### config.mk
export PLATFORM = asap7
export DESIGN_NAME = lcd_hd44780_receiver
export DESIGN_NICKNAME = d
export VERILOG_FILES = /design/src/rtl/lcd_hd44780_pkg.sv /design/src/rtl/lcd_nibble_assembler.sv /design/src/rtl/lcd_hd44780_receiver.sv
export SDC_FILE = /design/constraint.sdc
export NUM_CORES = 1
export LEC_CHECK = 0
export ABC_CLOCK_PERIOD_IN_PS = 295
export BUFFER_PORTS_ARGS = -buffer_cell BUFx4_ASAP7_75t_R
export CAP_MARGIN = 10
export CORE_MARGIN = 3
export CORE_UTILIZATION = 33
export CORNER = BC
export CTS_BUF_LIST = BUFx4_ASAP7_75t_R BUFx8_ASAP7_75t_R
export DETAILED_ROUTE_END_ITERATION = 8
export PLACE_DENSITY = 0.58
export SYNTH_ARGS = -nofsm -noshare
export SYNTH_HDL_FRONTEND = slang
export SYNTH_SLANG_ARGS = --single-unit
### constraint.sdc
# times in ps, capacitances in fF
create_clock -name clk -period 295 [get_ports clk]
set_input_delay 59 -clock clk [delete_from_list [all_inputs] [get_ports clk]]
set_output_delay 59 -clock clk [all_outputs]
set_load 5 [all_outputs]
### src/rtl/lcd_hd44780_pkg.sv
// Shared constants, state encoding and AC stepping rule for the HD44780 receiver model.
package lcd_hd44780_pkg;

  // Command classes are recognised by their highest set bit.
  localparam logic [7:0] CMD_CLEAR  = 8'h01;
  localparam logic [7:0] MASK_HOME  = 8'h02;
  localparam logic [7:0] MASK_ENTRY = 8'h04;
  localparam logic [7:0] MASK_DISP  = 8'h08;
  localparam logic [7:0] MASK_SHIFT = 8'h10;
  localparam logic [7:0] MASK_FUNC  = 8'h20;
  localparam logic [7:0] MASK_CGRAM = 8'h40;
  localparam logic [7:0] MASK_DDRAM = 8'h80;

  localparam logic [6:0] LINE1_BASE = 7'h00;
  localparam logic [6:0] LINE2_BASE = 7'h40;
  localparam logic [6:0] LINE1_END  = 7'h27;
  localparam logic [6:0] LINE2_END  = 7'h67;

  localparam logic [7:0] FILL_BYTE  = 8'h20;
  localparam int         IMG_DEPTH  = 32;

  typedef enum logic [1:0] {
    IDLE,
    EXEC,
    CLEAR_FILL,
    BUSY_WAIT
  } rx_state_t;

  function automatic logic [6:0] ac_step(input logic [6:0] ac, input logic inc);
    logic [6:0] nxt;
    if (inc) begin
      if (ac == LINE1_END)      nxt = LINE2_BASE;
      else if (ac == LINE2_END) nxt = LINE1_BASE;
      else                      nxt = ac + 7'd1;
    end else begin
      if (ac == LINE1_BASE)      nxt = LINE2_END;
      else if (ac == LINE2_BASE) nxt = LINE1_END;
      else                       nxt = ac - 7'd1;
    end
    return nxt;
  endfunction

endpackage

### src/rtl/lcd_nibble_assembler.sv
// Synchronizes the LCD pins, detects EN falling edges and assembles 4/8-bit writes into bytes.
module lcd_nibble_assembler
  import lcd_hd44780_pkg::*;
(
  input  logic       clk,
  input  logic       rst_n,
  input  logic       i_lcd_rs,
  input  logic       i_lcd_rw,
  input  logic       i_lcd_en,
  input  logic [3:0] i_lcd_data,
  input  logic       i_four_bit,
  output logic       o_byte_vld,
  output logic [7:0] o_byte,
  output logic       o_rs,
  output logic       o_err
);

  // Pin bundle layout: [6]=rs [5]=rw [4]=en [3:0]=data
  logic [6:0] r_pin_p0;
  logic [6:0] r_pin_p1;
  logic [6:0] r_pin_p2;
  logic       r_phase;
  logic [3:0] r_hi_nib;
  logic       r_hi_rs;

  logic       w_strobe;
  logic       w_rs;
  logic       w_rw;
  logic [3:0] w_nib;
  logic       w_phase_nxt;
  logic       w_hi_load;

  // p0/p1 are the synchronizer; p2 holds the values seen while EN was still high
  always_ff @(posedge clk or negedge rst_n) begin
    if (!rst_n) begin
      r_pin_p0 <= '0;
      r_pin_p1 <= '0;
      r_pin_p2 <= '0;
    end else begin
      r_pin_p0 <= {i_lcd_rs, i_lcd_rw, i_lcd_en, i_lcd_data};
      r_pin_p1 <= r_pin_p0;
      r_pin_p2 <= r_pin_p1;
    end
  end

  assign w_strobe = r_pin_p2[4] & ~r_pin_p1[4];
  assign w_rs     = r_pin_p2[6];
  assign w_rw     = r_pin_p2[5];
  assign w_nib    = r_pin_p2[3:0];

  always_comb begin
    o_byte_vld  = 1'b0;
    o_byte      = {w_nib, 4'h0};
    o_rs        = w_rs;
    o_err       = 1'b0;
    w_hi_load   = 1'b0;
    w_phase_nxt = r_phase & i_four_bit;
    if (w_strobe) begin
      if (w_rw) begin
        o_err = 1'b1;
      end else if (!i_four_bit) begin
        o_byte_vld  = 1'b1;
        w_phase_nxt = 1'b0;
      end else if (!r_phase) begin
        w_hi_load   = 1'b1;
        w_phase_nxt = 1'b1;
      end else begin
        o_byte_vld  = 1'b1;
        o_byte      = {r_hi_nib, w_nib};
        o_err       = (r_hi_rs != w_rs);
        w_phase_nxt = 1'b0;
      end
    end
  end

  always_ff @(posedge clk or negedge rst_n) begin
    if (!rst_n) begin
      r_phase  <= 1'b0;
      r_hi_nib <= '0;
      r_hi_rs  <= 1'b0;
    end else begin
      r_phase <= w_phase_nxt;
      if (w_hi_load) begin
        r_hi_nib <= w_nib;
        r_hi_rs  <= w_rs;
      end
    end
  end

endmodule

### src/rtl/lcd_hd44780_receiver.sv
// HD44780 4-bit write-side model: executes the command subset, mirrors the 2x16 DDRAM and emulates busy.
module lcd_hd44780_receiver
  import lcd_hd44780_pkg::*;
#(
  parameter int BUSY_CYCLES  = 37,
  parameter int CLEAR_CYCLES = 1520
) (
  input  logic       clk,
  input  logic       rst_n,
  input  logic       lcd_rs,
  input  logic       lcd_rw,
  input  logic       lcd_en,
  input  logic [3:0] lcd_data,
  input  logic [4:0] rd_addr,
  output logic [7:0] rd_data,
  output logic       evt_valid,
  output logic       evt_rs,
  output logic [7:0] evt_byte,
  output logic       evt_dropped,
  output logic [6:0] cursor_addr,
  output logic       display_on,
  output logic       four_bit,
  output logic       two_line,
  output logic       inc_mode,
  output logic       busy,
  output logic       protocol_err
);

  localparam int CNT_W = $clog2((CLEAR_CYCLES > BUSY_CYCLES) ? CLEAR_CYCLES : BUSY_CYCLES) + 1;

  logic             w_byte_vld;
  logic [7:0]       w_byte;
  logic             w_byte_rs;
  logic             w_asm_err;

  rx_state_t        r_state;
  rx_state_t        w_state_nxt;
  logic [CNT_W-1:0] r_cnt;
  logic [CNT_W-1:0] w_cnt_nxt;
  logic [4:0]       r_fill_idx;
  logic [4:0]       w_fill_nxt;
  logic             w_fill_we;

  logic [6:0]       r_ac;
  logic             r_disp;
  logic             r_four;
  logic             r_two;
  logic             r_inc;
  logic             r_cg_mode;
  logic [6:0]       w_ac_nxt;
  logic             w_disp_nxt;
  logic             w_four_nxt;
  logic             w_two_nxt;
  logic             w_inc_nxt;
  logic             w_cg_nxt;
  logic             w_wr_en;
  logic             w_long;
  logic             w_clear;
  logic [4:0]       w_wr_idx;

  logic             w_busy;
  logic             w_exec;
  logic             w_drop;

  logic [7:0]       r_image [IMG_DEPTH];
  logic [7:0]       r_rd_data;
  logic             r_evt_valid;
  logic             r_evt_rs;
  logic [7:0]       r_evt_byte;
  logic             r_evt_dropped;
  logic             r_err;

  lcd_nibble_assembler u_asm (
    .clk        (clk),
    .rst_n      (rst_n),
    .i_lcd_rs   (lcd_rs),
    .i_lcd_rw   (lcd_rw),
    .i_lcd_en   (lcd_en),
    .i_lcd_data (lcd_data),
    .i_four_bit (r_four),
    .o_byte_vld (w_byte_vld),
    .o_byte     (w_byte),
    .o_rs       (w_byte_rs),
    .o_err      (w_asm_err)
  );

  assign w_busy   = (r_state != IDLE);
  assign w_exec   = w_byte_vld & ~w_busy;
  assign w_drop   = w_byte_vld & w_busy;
  // Line 1 occupies 0x00-0x0F, line 2 0x40-0x4F; bit 6 selects the upper half of the image
  assign w_wr_idx = {r_ac[6], r_ac[3:0]};

  always_comb begin
    w_ac_nxt   = r_ac;
    w_disp_nxt = r_disp;
    w_four_nxt = r_four;
    w_two_nxt  = r_two;
    w_inc_nxt  = r_inc;
    w_cg_nxt   = r_cg_mode;
    w_wr_en    = 1'b0;
    w_long     = 1'b0;
    w_clear    = 1'b0;
    if (w_exec) begin
      if (w_byte_rs) begin
        w_wr_en  = ~r_cg_mode & (r_ac[5:4] == 2'b00);
        w_ac_nxt = ac_step(r_ac, r_inc);
      end else if (|(w_byte & MASK_DDRAM)) begin
        w_ac_nxt = w_byte[6:0];
        w_cg_nxt = 1'b0;
      end else if (|(w_byte & MASK_CGRAM)) begin
        w_cg_nxt = 1'b1;
      end else if (|(w_byte & MASK_FUNC)) begin
        w_four_nxt = ~w_byte[4];
        w_two_nxt  = w_byte[3];
      end else if (|(w_byte & MASK_SHIFT)) begin
        if (!w_byte[3]) w_ac_nxt = ac_step(r_ac, w_byte[2]);
      end else if (|(w_byte & MASK_DISP)) begin
        w_disp_nxt = w_byte[2];
      end else if (|(w_byte & MASK_ENTRY)) begin
        w_inc_nxt = w_byte[1];
      end else if (|(w_byte & MASK_HOME)) begin
        w_ac_nxt = LINE1_BASE;
        w_cg_nxt = 1'b0;
        w_long   = 1'b1;
      end else if (w_byte == CMD_CLEAR) begin
        w_ac_nxt  = LINE1_BASE;
        w_cg_nxt  = 1'b0;
        w_inc_nxt = 1'b1;
        w_long    = 1'b1;
        w_clear   = 1'b1;
      end
    end
  end

  always_comb begin
    w_state_nxt = r_state;
    w_cnt_nxt   = r_cnt;
    w_fill_nxt  = r_fill_idx;
    w_fill_we   = 1'b0;
    case (r_state)
      IDLE: begin
        if (w_exec) begin
          w_cnt_nxt   = w_long ? CNT_W'(CLEAR_CYCLES - 1) : CNT_W'(BUSY_CYCLES - 1);
          w_state_nxt = w_clear ? CLEAR_FILL : EXEC;
          w_fill_nxt  = '0;
        end
      end
      EXEC, BUSY_WAIT: begin
        if (r_cnt == '0) begin
          w_state_nxt = IDLE;
        end else begin
          w_cnt_nxt   = r_cnt - CNT_W'(1);
          w_state_nxt = BUSY_WAIT;
        end
      end
      CLEAR_FILL: begin
        w_fill_we  = 1'b1;
        w_fill_nxt = r_fill_idx + 5'd1;
        if (r_cnt != '0) w_cnt_nxt = r_cnt - CNT_W'(1);
        if (r_fill_idx == 5'd31) w_state_nxt = (r_cnt == '0) ? IDLE : BUSY_WAIT;
      end
      default: w_state_nxt = IDLE;
    endcase
  end

  always_ff @(posedge clk or negedge rst_n) begin
    if (!rst_n) begin
      r_state       <= IDLE;
      r_cnt         <= '0;
      r_fill_idx    <= '0;
      r_ac          <= '0;
      r_disp        <= 1'b0;
      r_four        <= 1'b0;
      r_two         <= 1'b0;
      r_inc         <= 1'b1;
      r_cg_mode     <= 1'b0;
      r_evt_valid   <= 1'b0;
      r_evt_rs      <= 1'b0;
      r_evt_byte    <= '0;
      r_evt_dropped <= 1'b0;
      r_err         <= 1'b0;
      r_rd_data     <= '0;
    end else begin
      r_state     <= w_state_nxt;
      r_cnt       <= w_cnt_nxt;
      r_fill_idx  <= w_fill_nxt;
      r_ac        <= w_ac_nxt;
      r_disp      <= w_disp_nxt;
      r_four      <= w_four_nxt;
      r_two       <= w_two_nxt;
      r_inc       <= w_inc_nxt;
      r_cg_mode   <= w_cg_nxt;
      r_evt_valid <= w_byte_vld;
      if (w_byte_vld) begin
        r_evt_rs      <= w_byte_rs;
        r_evt_byte    <= w_byte;
        r_evt_dropped <= w_busy;
      end
      r_err     <= r_err | w_asm_err | w_drop;
      r_rd_data <= r_image[rd_addr];
    end
  end

  // The image resets to blanks too, so a reset mid-fill leaves no partial clear behind
  always_ff @(posedge clk or negedge rst_n) begin
    if (!rst_n) begin
      for (int i = 0; i < IMG_DEPTH; i++) r_image[i] <= FILL_BYTE;
    end else if (w_fill_we) begin
      r_image[r_fill_idx] <= FILL_BYTE;
    end else if (w_wr_en) begin
      r_image[w_wr_idx] <= w_byte;
    end
  end

  assign rd_data      = r_rd_data;
  assign evt_valid    = r_evt_valid;
  assign evt_rs       = r_evt_rs;
  assign evt_byte     = r_evt_byte;
  assign evt_dropped  = r_evt_dropped;
  assign cursor_addr  = r_ac;
  assign display_on   = r_disp;
  assign four_bit     = r_four;
  assign two_line     = r_two;
  assign inc_mode     = r_inc;
  assign busy         = w_busy;
  assign protocol_err = r_err;

endmodule
# == Word level (Yosys, flattened, before mapping) ==
# Index checks and enable logic that the tools add are counted.
# op_classes
reduce_logical,22
n_bitwise,22
addsub,4
n_mux,89
magnitude_cmp,5
eq_ne,22
# ops
op,n
$mux W256,2
$bwmux W256,1
$and A224 B224 Y224,1
$not A224 Y224,1
$mux W7,16
$demux W8 S5,2
$mux W8,8
$mux W1,47
$bmux W8 S5,1
$mux W12,3
$pmux W12 S3,1
$or A32 B32 Y32,1
$ne A3 B1 Y1 const B,7
$ge A6 B6 Y1 const B,3
$not A5 Y6,3
$eq A7 B7 Y1 const B,2
$reduce_and A7 Y1,2
$logic_not A12 Y1,1
$lt A6 B1 Y1 const B,2
$reduce_bool A12 Y1,1
$sub A12 B1 Y12 const B,1
$mux W11,1
$pmux W5 S2,1
$not A1 Y1,9
other kinds (29),47
# word_totals
register_bits,334
input_bits,14

# == Longest topological paths before layout ==
# Gate-level depths: netlist (run 1).
# depth
ltp_word,18
depth_mapped,10

# == Cells and area by module ==
# From an unflattened synthesis (run 1), not the netlist that was laid out.
# unflattened
hier_cells,1755
area_unflattened_um2,255.485
# modules_own_cells
module,cells_per_inst,area_each_um2,instances
lcd_hd44780_receiver,1674,240.920,1
lcd_nibble_assembler,81,14.565,1

# == Least setup slack after synthesis (run 1) ==
# OpenSTA, ideal clock, no wires.
# synth_timing
path_kind,register to register
from,register u_asm.r_pin_p2[5]
to,register r_image[5] (netlist name)
path_buffers,1
setup_slack_ps,54.6
t_arrival_ps,225.7
required_ps,280.3
setup_ps,14.7
stages_incl_launch_ff,8
synth_period_minus_slack_ps,240.4
cell_sequence,DFFASRHQNx1 -> INVx1 -> OR3x1 -> OR3x1 -> OR5x1 -> BUFx6f -> OAI21x1 -> OA22x2
# synth_via
elab_chain_cells,5
# synth_rtl
item,line_no,text
"start, declared",lcd_nibble_assembler.sv:21,logic [6:0] r_pin_p2;
"start signal, assigned",lcd_nibble_assembler.sv:42,r_pin_p2 <= r_pin_p1;
$mux W8 / $mux W1 (equally long branches),lcd_nibble_assembler.sv:59,if (w_rw) begin
$mux W8 / $mux W1 (equally long branches),lcd_nibble_assembler.sv:58,if (w_strobe) begin
$bwmux W256 / $and A1 B1 Y1 (equally long branches),"lcd_hd44780_receiver.sv:211, lcd_hd44780_receiver.sv:88",
$mux W256 / $mux W1 (equally long branches),"lcd_hd44780_receiver.sv:210, lcd_hd44780_receiver.sv:103",
$mux W256 / $reduce_bool A2 Y1 (equally long branches),n/a,
"end signal, assigned by index",lcd_hd44780_receiver.sv:211,r_image[w_wr_idx] <= w_byte;
"end, declared",lcd_hd44780_receiver.sv:65,logic [7:0] r_image [IMG_DEPTH];
# Parallel ways exist; a longest one is shown, timed or not. The select of a mux whose other input is x is not followed.
# A chain may end at the register's enable or synchronous reset.

# == Final worst setup path (run 1) ==
# layout_timing
from,register r_state[0]
to,output busy
# layout_via
elab_chain_cells,1
# layout_rtl
item,line_no,text
"start, declared",lcd_hd44780_receiver.sv:36,rx_state_t r_state;
"start signal, assigned",lcd_hd44780_receiver.sv:184,r_state <= w_state_nxt;
$reduce_bool A2 Y1,lcd_hd44780_receiver.sv:87,assign w_busy = (r_state != IDLE);
"end, declared",lcd_hd44780_receiver.sv:25,"output logic busy,"
# Every way passes these cells.

==> flow_metrics.env, run 1 <==
export IMPL_status="complete, no violations"
export IMPL_r2r_cells=5
export IMPL_synthCells=1687
export IMPL_hpwl_um=4640
export IMPL_vias=18800
export IMPL_cp_top_family="buffers and inverters"
export IMPL_path_clk_slew_ps=12
export IMPL_tightest_slew_ps=103
export IMPL_synth_avg_cell_area_um2=0.154
export IMPL_required_ps=236
export IMPL_die_area_um2=1160
export IMPL_fin_crit_sh=0.947
export IMPL_rr_startpoint="u_asm.r_pin_p1[4]$_DFF_PN0_"
export IMPL_layout_min_cycle_time_ps=279
export IMPL_crit_fanout=18
export IMPL_layout_setup_ws_ps=15.6
export IMPL_grt_busiest_layer="M2"
export IMPL_report_final_slew_viol_count=0
export IMPL_dp_slack_ps=29.3
export IMPL_use_m3=0.136
export IMPL_grt_max_degree=53
export IMPL_wl_per_cell_um=2.88
export IMPL_coreArea_um2=779
export IMPL_fp_row_count=103
export IMPL_routed_wl_m4_um=698
export IMPL_critPathBufInv=3
export IMPL_endpoint="busy"
export IMPL_cp_end_kind="output port"
export IMPL_yosys_warnings=1
export IMPL_synthArstFlopShare=1.00
export IMPL_max_stage_delay_ps=52
export IMPL_ant_nets=0
export IMPL_crit_chain="AND2x4 -> INVx1 -> BUFx3 -> BUFx4"
export IMPL_utilization=0.379
export IMPL_h_tree_depth=2
export IMPL_drtIter0Drc=575
export IMPL_rsz0062_at_grt="no"
export IMPL_grt_ovfl_total=0
export IMPL_synth_main_ff_cell="DFFASRHQNx1"
export IMPL_r2r_setup_slack_ps=19
export IMPL_clock_skew_ps=4.20
export IMPL_drc_errors=0
export IMPL_m2_usage=0.166
export IMPL_syn2layout_area_growth_pct=13.5
export IMPL_startpoint="r_state[0]$_DFFE_PN0P_"
export IMPL_r2r_end="r_image[117]$_DFFE_PN1P_"
export IMPL_cts_buffers=40
export IMPL_hold_violations=0
export IMPL_synth_seq_cells=334
export IMPL_wl_m2_um=2630
export IMPL_gp_congestion=0.574
export IMPL_timing_fmax_ghz=3.58
export IMPL_cp_slowest_cell="DFFASRHQNx1"
export IMPL_drive_gt1_frac=0.227
export IMPL_startpoint_type="flip-flop"
export IMPL_arrival_ps=220
export IMPL_dieHeight_um=34.1
export IMPL_cts_root_buffer="BUFx8"
export IMPL_p_leak_uw=0.137
export IMPL_powerDensity_nw_per_um2=12800
export IMPL_cap_violations=0
export IMPL_slew_limit_headroom=0.679
export IMPL_cts_sinks=334
export IMPL_synth_area_um2=260
export IMPL_cts_setup_buffers=0
export IMPL_irDropWorstVdd_v=0.00400
export IMPL_cts_tree="done"
export IMPL_via_per_inst=8.02
export IMPL_grt_first_pass_wirelength_um=10000
export IMPL_grt_pass1_vias=16200
export IMPL_ys_seq_area_frac=0.486
export IMPL_grt_total_usage=0.0682
export IMPL_cts_buffer_depth=3
export IMPL_holdWs_ps=5.47
export IMPL_io_pins=46
export IMPL_nFillCells=3714
export IMPL_final_nets=2077
export IMPL_tns_ps=0
export IMPL_insertion_delay_ps=68
export IMPL_hp_class="input port to asynchronous set/reset pin"
export IMPL_dr_pass1_iters=4
export IMPL_path_depth=4
export IMPL_setup_viol=0
export IMPL_antenna_cells=0
export IMPL_initial_core_util=0.334
export IMPL_use_m4=0.0190
export IMPL_drt_wl_total_um=6750
export IMPL_die_x_um=34.1
export IMPL_yosysUniqueCellTypes=44
export IMPL_wl_m3_um=3280
export IMPL_portBuffers=45
export IMPL_critPathKind="flip-flop to output port"
-- layout by cell type (no fill, tap or decap), drive strengths merged, types with 3 or more instances in the layout --
master	count
AND2	27
AND3	58
AND4	13
AND5	16
AO21	65
AO22	17
AO221	3
AO32	9
AOI21	11
BUF	191
DFFASRHQN	334
INV	232
NAND2	179
NAND3	4
NOR2	16
OA21	42
OA211	129
OA22	35
OAI21	23
OAI22	228
OR2	6
OR3	82
OR4	9
OR5	6
TIEHI	334
XNOR2	5
-- layout make-up --
| class | instances | area (um2) | area share |
|---|---|---|---|
| clock inverter | 8 | 0.598 | 0.00202 |
| tie | 334 | 14.6 | 0.0495 |
| multi-input combinational | 995 | 113 | 0.383 |
| inverter | 224 | 9.94 | 0.0337 |
| timing repair buffer | 134 | 13.5 | 0.0458 |
| sequential | 334 | 127 | 0.429 |
| tap | 258 | 7.52 | 0.0255 |
| clock buffer | 57 | 9.24 | 0.0313 |
-- state kept, by name (all words and copies together) (netlist names), 2 cells and up --
| name | count |
|---|---|
| u_asm.r_pin_p0 | 7 |
| r_fill_idx | 5 |
| r_image | 256 |
| cursor_addr | 7 |
| u_asm.r_pin_p2 | 7 |
| u_asm.r_hi_nib | 4 |
| u_asm.r_pin_p1 | 7 |
| r_state | 2 |
| r_cnt | 12 |
| rd_data | 8 |
| evt_byte | 8 |
-- worst reg2reg max path: cells and delay by family (launching register included) --
family          cells  stage delay [ps]
flops               1               64
compound gates      2               58
simple gates        3              139
-- stage by stage --
stage | power [uW] | instances | cell area, um2
2_1_floorplan | 2180 | 2020 | 275
3_3_place_gp | 2340 | 2271 | 285
3_5_place_dp | 2350 | 2271 | 285
4_1_cts | 3790 | 2344 | 295
5_1_grt | 3900 | 2344 | 295
6_report | 3780 | 2344 | 295
-- synth_stat cells (2+ instances only) --
library cell  number  area, um2
AND2x2            27       2.36
AND3x1            58       5.07
AND4x1            12       1.22
AND5x1            13       1.52
AND5x2             3      0.875
AO21x1            65       5.69
AO221x1            3      0.437
AO22x1            17       2.23
AO32x1             9       1.05
AOI211x1           2      0.350
AOI21x1           11       1.28
AOI22x1            2      0.292
BUFx2            116       8.46
BUFx3              9      0.787
BUFx6f             6      0.875
DFFASRHQNx1      334        127
INVx1            216       9.45
INVx2              7      0.408
NAND2x1          169       14.8
NAND2x2           10       1.46
NAND3x2            3      0.875
NOR2x1            16       1.40
OA211x2          129       15.0
OA21x2            42       4.29
OA22x2            35       5.10
OA31x2             2      0.437
OAI21x1           23       2.68
OAI22x1          228       33.2
OR2x2              6      0.525
OR3x1             82       7.17
OR4x1              9      0.919
OR5x1              6      0.700
XNOR2x2            5      0.802
XOR2x2             2      0.321
-- routing by layer --
metal	up-vias	part of all wire
M3	1197	0.49
M2	11100	0.39
M4	99	0.10
M5	0	0.020
M1	6411	-
M6	0	0
M7	-	0
-- what timing repair did --
action,in CTS,in global routing
setup endpoints to repair,1,0
hold buffers,8,0
resized for setup,1,0
endpoints found under the hold margin,16,0
-- worst min-delay path by stage --
| stage | cells after the start | startpoint | endpoint | slack [ps] |
|---|---|---|---|---|
| finish | 2 | rst_n | evt_valid$_DFF_PN0_ | 5 |
| floorplan | 1 | u_asm.r_pin_p0[0]$_DFF_PN0_ | u_asm.r_pin_p1[0]$_DFF_PN0_ | 31 |
| CTS | 2 | rst_n | evt_valid$_DFF_PN0_ | 2 |
| detailed placement | 1 | u_asm.r_pin_p0[3]$_DFF_PN0_ | u_asm.r_pin_p1[3]$_DFF_PN0_ | 31 |
| global placement | 1 | u_asm.r_pin_p1[0]$_DFF_PN0_ | u_asm.r_pin_p2[0]$_DFF_PN0_ | 31 |
| global route | 2 | lcd_rs | u_asm.r_pin_p0[6]$_DFF_PN0_ | 2 |
-- report_power, final --
part,switching [uW],total [uW],internal [uW]
clock,634,1440,808
sequential,132,1420,1290
combinational,508,914,406
total,1270,3780,2500
-- kinds of logic (layout without fill, tap and decap cells) --
| logic type | after synthesis | in the layout | synth area share |
|---|---|---|---|
| XOR/XNOR | 7 | 7 | 0.00431 |
| flip-flops | 334 | 334 | 0.486 |
| other | 1 | 334 | 0.000168 |
| AO/OA/AOI/OAI | 571 | 571 | 0.279 |
| buffers and inverters | 357 | 423 | 0.0785 |
| AND/OR/NAND/NOR | 417 | 417 | 0.151 |
Power figures use the tool's default switching activity.
==> inputs of run 2 (changes only) <==
Settings changed: ABC_AREA set to 1, RECOVER_POWER set to 25.
==> run 2 against run 1 <==
Wire length decreased by 2.4%. Via count shrank 2.5%. Non-clock buffer count up 5. Die area rose by 0.15%. Flip-flop and latch count unchanged. Synthesized cell count fell by 0.65%. Critical path type is now flip-flop to flip-flop. Critical endpoint is now r_image[69]$_DFFE_PN1P_. Largest cell class unchanged.
==> flow_metrics.env, run 2 <==
export IMPL_h_tree_depth=2
export IMPL_r2r_cells=10
export IMPL_powerDensity_nw_per_um2=14000
export IMPL_synth_seq_cells=334
export IMPL_drt_wl_total_um=6580
export IMPL_largest_register="r_image"
export IMPL_drtIter0Drc=456
export IMPL_internal_power_uw=2550
export IMPL_die_area_um2=1160
export IMPL_rr_startpoint="u_asm.r_pin_p2[4]$_DFF_PN0_"
export IMPL_p_sw_uw=1590
export IMPL_dr_pass1_iters=4
export IMPL_setup_viol=0
export IMPL_hp_class="input port to flip-flop"
export IMPL_wl_per_cell_um=2.79
export IMPL_vias=18300
export IMPL_hpwl_um=4480
export IMPL_fp_row_count=103
export IMPL_tightest_slew_ps=289
export IMPL_synthSimpleGateAreaFrac=0.116
export IMPL_arrival_ps=343
export IMPL_synth_top_area_cell="DFFASRHQNx1"
export IMPL_mostFrequentLayoutCells="360 x AO21x1, 334 x DFFASRHQNx1, 334 x TIEHIx1"
export IMPL_cts_sinks=334
export IMPL_top_regs="r_image: 256 flops, r_cnt: 12 flops"
export IMPL_via_per_inst=7.77
export IMPL_gp_congestion=0.576
export IMPL_cap_violations=0
export IMPL_fin_crit_sh=0.993
export IMPL_antenna_cells=0
export IMPL_synthTopCellsByCount="360 x AO21x1, 334 x DFFASRHQNx1, 225 x OAI22x1, 104 x INVx1, 101 x BUFx2"
export IMPL_slew_limit_headroom=0.0964
export IMPL_ant_nets=0
export IMPL_p_clk_frac=0.350
export IMPL_startpoint_type="flip-flop"
export IMPL_synth_xor_area_frac=0.00492
export IMPL_r2r_end="r_image[69]$_DFFE_PN1P_"
export IMPL_drive_gt1_frac=0.186
export IMPL_largest_reg_flops=256
export IMPL_grt_total_usage=0.0670
export IMPL_yosysUniqueCellTypes=37
export IMPL_cts_tree="done"
export IMPL_required_ps=345
export IMPL_synth_avg_cell_area_um2=0.156
export IMPL_yosysMostFrequentCell="AO21x1"
export IMPL_synthCells=1676
export IMPL_cts_root_buffer="BUFx8"
export IMPL_p_sw_frac=0.384
export IMPL_cp_end_kind="flip-flop"
export IMPL_critPathKind="flip-flop to flip-flop"
export IMPL_final_common_cell="AO21x1"
export IMPL_dieHeight_um=34.1
export IMPL_fin_cells=2358
export IMPL_grt_first_pass_wirelength_um=9900
export IMPL_dp_cells=2275
export IMPL_synth_area_um2=261
export IMPL_syn2layout_area_growth_pct=13.8
export IMPL_die_x_um=34.1
export IMPL_cts_buffer_depth=3
export IMPL_endpoint="r_image[69]$_DFFE_PN1P_"
export IMPL_clock_skew_ps=5.13
export IMPL_final_nets=2090
export IMPL_portBuffers=45
export IMPL_initial_core_util=0.334
export IMPL_pwr_share_seq=0.336
export IMPL_tns_ps=0
export IMPL_irDropWorstVdd_v=0.00478
export IMPL_coreArea_um2=781
export IMPL_hold_violations=0
export IMPL_drc_errors=0
export IMPL_synthArstFlopShare=1.00
export IMPL_cts_buffers=41
export IMPL_startpoint="u_asm.r_pin_p2[4]$_DFF_PN0_"
export IMPL_synth_comb_area_leader="compound AO/OA/AOI/OAI gates"
export IMPL_grt_ovfl_total=0
export IMPL_timing_fmax_ghz=3.41
export IMPL_grt_max_degree=79
export IMPL_grt_pass1_vias=16500
export IMPL_synth_compound_area_share=0.325
export IMPL_path_clk_slew_ps=12
export IMPL_netlist_area_leader_share=0.486
export IMPL_p_leak_uw=0.131
export IMPL_p_comb_frac=0.314
export IMPL_layout_min_cycle_time_ps=293
export IMPL_synth_main_ff_cell="DFFASRHQNx1"
export IMPL_crit_fanout=20
export IMPL_synth_area_leaders="DFFASRHQNx1 49%, OAI22x1 13%, AO21x1 12%"
export IMPL_insertion_delay_ps=66
export IMPL_rsz0062_at_grt="no"
export IMPL_yosys_warnings=1
export IMPL_synth_adder_area_share=0
export IMPL_status="complete, no violations"
export IMPL_io_pins=46
export IMPL_report_final_slew_viol_count=0
export IMPL_r2r_setup_slack_ps=2
export IMPL_ys_seq_area_frac=0.486
==> run 2: cell count changes after synthesis, moves of 38 or more <==
cell     before  now
AO21x1       65  360
AOI21x1      11   72
OR3x1        82    4
NOR2x1       16   66
INVx1       216  104
INVx3         0   38
OA211x2     129    3
NAND2x1     169   57
==> run 2: logic make-up (layout without fill, tap and decap cells) <==
logic type,count (synthesis),count (layout)
AOI/OAI and AO/OA,752,752
xor gates and xnor gates,8,8
buffers and inverters,274,365
DFF,334,334
other,1,334
and+or+nand+nor,307,307
==> run 2: stage by stage <==
step	hold slack (ps)	utilization	total power (uW)	cell area, um2	setup WS, ps
after floorplan	30.8	-	2500	275	23.8
after global placement	30.9	0.366	2700	286	8.63
after detailed placement	31.1	0.366	2710	286	2.76
after CTS	1.48	0.380	4160	296	1.02
after global routing	2.85	0.380	4280	297	2.11
final	8.31	0.380	4150	297	2.14
==> run 2: power groups by stage <==
| stage | combinational [uW] | clock [uW] | sequential (uW) |
|---|---|---|---|
| floorplan | 1110 | 0 | 1390 |
| global placement | 1280 | 0 | 1410 |
| detailed placement | 1290 | 0 | 1410 |
| CTS | 1300 | 1470 | 1390 |
| global route | 1360 | 1530 | 1400 |
| finish | 1300 | 1450 | 1390 |
==> run 2: timing repair <==
item	CTS	global route
pin swaps	1	3
hold buffers	8	0
setup endpoints to repair	2	52
resized for setup	0	1
setup buffers	1	7
hold endpoints to repair	15	0
==> run 2: worst min-delay path by stage <==
| stage | from | endpoint | slack, ps | cells after the start |
|---|---|---|---|---|
| 5_1_grt | lcd_data[0] | u_asm.r_pin_p0[0]$_DFF_PN0_ | 3 | 2 |
| 6_report | lcd_data[2] | u_asm.r_pin_p0[2]$_DFF_PN0_ | 8 | 2 |
| 2_1_floorplan | u_asm.r_pin_p0[0]$_DFF_PN0_ | u_asm.r_pin_p1[0]$_DFF_PN0_ | 31 | 1 |
| 3_5_place_dp | u_asm.r_pin_p1[3]$_DFF_PN0_ | u_asm.r_pin_p2[3]$_DFF_PN0_ | 31 | 1 |
| 3_3_place_gp | u_asm.r_pin_p0[3]$_DFF_PN0_ | u_asm.r_pin_p1[3]$_DFF_PN0_ | 31 | 1 |
| 4_1_cts | lcd_data[3] | u_asm.r_pin_p0[3]$_DFF_PN0_ | 1 | 2 |
==> run 2: cell type report <==
type | instances | area [um2]
fill | 3621 | 484
timing repair buffer | 139 | 13.4
tie | 334 | 14.6
clock buffer | 59 | 9.52
sequential | 334 | 127
inverter | 159 | 8.34
clock inverter | 8 | 0.510
multi-input combinational | 1067 | 116
tap | 258 | 7.52
==> run 2: per-layer routing <==
layer / share of wire / wire (um) / GRT usage / vias to the layer above
M7: 0 / 0 / 0 / -
M3: 0.49 / 3200 / 0.135 / 1040
M6: 0 / 0 / 0 / 0
M4: 0.10 / 673 / 0.0182 / 105
M5: 0.024 / 156 / 0.0130 / 0
M2: 0.39 / 2560 / 0.160 / 10800
M1: - / - / - / 6366
==> run 2: critical path: stages (launching register included) <==
cell	delay, ps
DFFASRHQNx1	45
INVx3	13
NAND2x2	10
NOR2x2	21
OA21x2	24
AND3x4	26
BUFx6f	20
NAND2x2	32
INVx2	10
OA21x2	30
OA22x2	22
==> inputs of run 3 (changes only) <==
Settings changed: RECOVER_POWER 25 to 100, SYNTH_HIERARCHICAL set to 1, SYNTH_MINIMUM_KEEP_SIZE set to 0.
==> run 3 against run 2 <==
Clock skew down 0.057 ps. Largest power group unchanged. Combinational power down 5%. Global-route usage up 0.12 points. Synthesized cell count up 11%. Largest cell class is now multi-input gates. Critical path type unchanged.
==> flow_metrics.env, run 3 <==
export IMPL_hold_path_end="u_asm/r_pin_p0[6]$_DFF_PN0_"
export IMPL_hold_path_startpoint="lcd_rs"
export IMPL_grt_first_pass_wirelength_um=10500
export IMPL_hold_violations=0
export IMPL_nFillCells=3808
export IMPL_largest_register="r_image"
export IMPL_drt_wl_total_um=7040
export IMPL_grt_ovfl_total=0
export IMPL_timing_fmax_ghz=3.44
export IMPL_drive_gt1_frac=0.217
export IMPL_clock_skew_ps=5.08
export IMPL_p_sw_uw=1570
export IMPL_top_regs="r_image: 256 flops, r_cnt: 12 flops"
export IMPL_antenna_cells=0
export IMPL_tns_ps=0
export IMPL_grt_pass1_vias=16800
export IMPL_cap_violations=0
export IMPL_p_comb_frac=0.293
export IMPL_io_pins=46
export IMPL_yosys_warnings=33
export IMPL_tightest_slew_ps=280
export IMPL_synth_main_ff_cell="DFFASRHQNx1"
export IMPL_die_area_um2=1220
export IMPL_hp_class="input port to flip-flop"
export IMPL_internal_power_uw=2670
export IMPL_routed_wl_m4_um=599
export IMPL_yosysUniqueCellTypes=38
export IMPL_critPathKind="flip-flop to flip-flop"
export IMPL_multi_input_area_um2=131
export IMPL_utilization=0.378
export IMPL_insertion_delay_ps=66
export IMPL_drc_errors=0
export IMPL_p_clk_frac=0.372
export IMPL_r2r_setup_slack_ps=4
export IMPL_cp_top_family="simple AND/OR/NAND/NOR gates"
export IMPL_wl_m2_um=2750
export IMPL_cts_root_buffer="BUFx8"
export IMPL_dieHeight_um=34.9
export IMPL_fin_crit_sh=0.986
export IMPL_r2r_cells=10
export IMPL_p_sw_frac=0.370
export IMPL_largest_reg_flops=256
export IMPL_r2r_end="r_image[122]$_DFFE_PN0P_"
export IMPL_p_leak_uw=0.148
export IMPL_final_nets=2267
export IMPL_setup_viol=0
export IMPL_rr_startpoint="u_asm/r_pin_p1[4]$_DFF_PN0_"
export IMPL_rsz0062_at_grt="yes"
export IMPL_cp_slowest_cell="DFFASRHQNx1"
export IMPL_synthTopCellsByCount="334 x DFFASRHQNx1, 259 x OAI21x1, 219 x NAND2x1, 174 x AO21x1, 154 x AND2x2"
export IMPL_yosysMostFrequentCell="DFFASRHQNx1"
export IMPL_cts_buffer_depth=3
export IMPL_fp_row_count=106
export IMPL_synthCells=1867
export IMPL_synth_avg_cell_area_um2=0.148
export IMPL_die_x_um=34.9
export IMPL_crit_chain="NAND3x2 -> NOR2x1 -> INVx1 -> NOR2x2 -> AND4x2 -> BUFx3 -> AND2x2 -> AOI21x1 -> INVx2 -> OAI21x1"
export IMPL_ys_seq_area_frac=0.459
export IMPL_synth_seq_cells=334
export IMPL_portBuffers=45
export IMPL_netlist_area_leader_share=0.459
export IMPL_irDropWorstVdd_v=0.00446
export IMPL_crit_fanout=15
export IMPL_pwr_share_seq=0.335
export IMPL_via_per_inst=7.43
export IMPL_ant_nets=0
export IMPL_initial_core_util=0.334
export IMPL_status="complete, no violations"
export IMPL_cts_buffers=42
export IMPL_synth_area_um2=276
export IMPL_cts_sinks=334
export IMPL_mostFrequentLayoutCells="334 x DFFASRHQNx1, 334 x TIEHIx1, 259 x OAI21x1"
export IMPL_critPathBufInv=3
export IMPL_vias=18900
export IMPL_whs_path_depth=2
export IMPL_hpwl_um=4900
export IMPL_startpoint_type="flip-flop"
export IMPL_grt_total_usage=0.0682
export IMPL_wl_m3_um=3560
export IMPL_cp_end_kind="flip-flop"
export IMPL_coreArea_um2=825
export IMPL_powerDensity_nw_per_um2=13600
export IMPL_slew_limit_headroom=0.125
export IMPL_layout_min_cycle_time_ps=291
export IMPL_path_clk_slew_ps=11
export IMPL_synth_top_area_cell="DFFASRHQNx1"
export IMPL_arrival_ps=341
export IMPL_seq_area_um2=127
export IMPL_drtIter0Drc=422
export IMPL_required_ps=346
export IMPL_grt_max_degree=74
export IMPL_h_tree_depth=2
export IMPL_max_stage_delay_ps=58
export IMPL_report_final_slew_viol_count=0
export IMPL_synthArstFlopShare=1.00
export IMPL_dr_pass1_iters=4
export IMPL_gp_congestion=0.577
export IMPL_syn2layout_area_growth_pct=13.0
export IMPL_cts_tree="done"
export IMPL_wl_per_cell_um=2.76
export IMPL_synth_area_leaders="DFFASRHQNx1 46%, OAI21x1 11%, NAND2x1 6.9%"
## run 3: through the flow
stage | cells | power, uW | hold slack (ps) | setup WS [ps] | instance area [um2]
after floorplan | 2199 | 2440 | 30.8 | 0.232 | 290
after global placement | 2458 | 2670 | 31.0 | 2.74 | 299
after detailed placement | 2458 | 2670 | 31.1 | 2.44 | 299
after CTS | 2539 | 4260 | 2.47 | 1.22 | 311
after global routing | 2548 | 4380 | 2.81 | -5.35 | 312
final | 2548 | 4240 | 8.95 | 4.19 | 312
## run 3: logic make-up after synthesis
kind of cell / count (synthesis) / share of synthesized area
other cells: 2 / 0.000317
xor+xnor: 10 / 0.00582
compound gates: 680 / 0.280
buf+inv: 273 / 0.0649
simple gates: 568 / 0.190
flops: 334 / 0.459
## run 3: area by class of cell
type                    instances  share of cell area
well taps                     266              0.0249
multi-input cells            1258               0.422
inverters                     148              0.0229
clock buffers                  64              0.0343
repair buffers                135              0.0412
flip-flops and latches        334               0.406
tie cells                     334              0.0469
clock inverters                 9             0.00196
## run 3: timing repair
item | CTS | global route
gates resized for setup | 0 | 5
pin swaps | 0 | 3
hold buffers | 7 | 0
setup endpoints to repair | 22 | 66
endpoints found under the hold margin | 7 | 0
setup buffers | 1 | 9
cloned | 0 | 0
## run 3: per-layer routing
layer	part of all wire	vias up	GRT usage
M7	0	-	0
M6	0	0	0
M5	0.019	0	0.0109
M4	0.085	108	0.0144
M3	0.50	1039	0.142
M2	0.39	11100	0.162
M1	-	6675	-
## run 3: worst max path at each step
stage,from,endpoint,slack [ps],cells after the start
6_report,u_asm/r_pin_p1[4]$_DFF_PN0_,r_image[122]$_DFFE_PN0P_,4,10
5_1_grt,u_asm/r_pin_p1[4]$_DFF_PN0_,r_image[120]$_DFFE_PN0P_,-5,10
2_1_floorplan,u_asm/r_pin_p2[5]$_DFF_PN0_,cursor_addr[5]$_DFFE_PN0P_,0.2,13
3_5_place_dp,u_asm/r_pin_p2[5]$_DFF_PN0_,r_image[81]$_DFFE_PN0P_,2,10
3_3_place_gp,u_asm/r_pin_p2[5]$_DFF_PN0_,r_image[24]$_DFFE_PN0P_,3,10
4_1_cts,u_asm/r_pin_p1[4]$_DFF_PN0_,r_image[86]$_DFFE_PN0P_,1,10
## run 3: power by group through the flow
stage	registers (uW)	logic [uW]	clock network [uW]
2_1_floorplan	1420	1020	0
3_3_place_gp	1440	1230	0
3_5_place_dp	1440	1230	0
4_1_cts	1420	1240	1600
5_1_grt	1430	1290	1660
6_report	1420	1240	1580
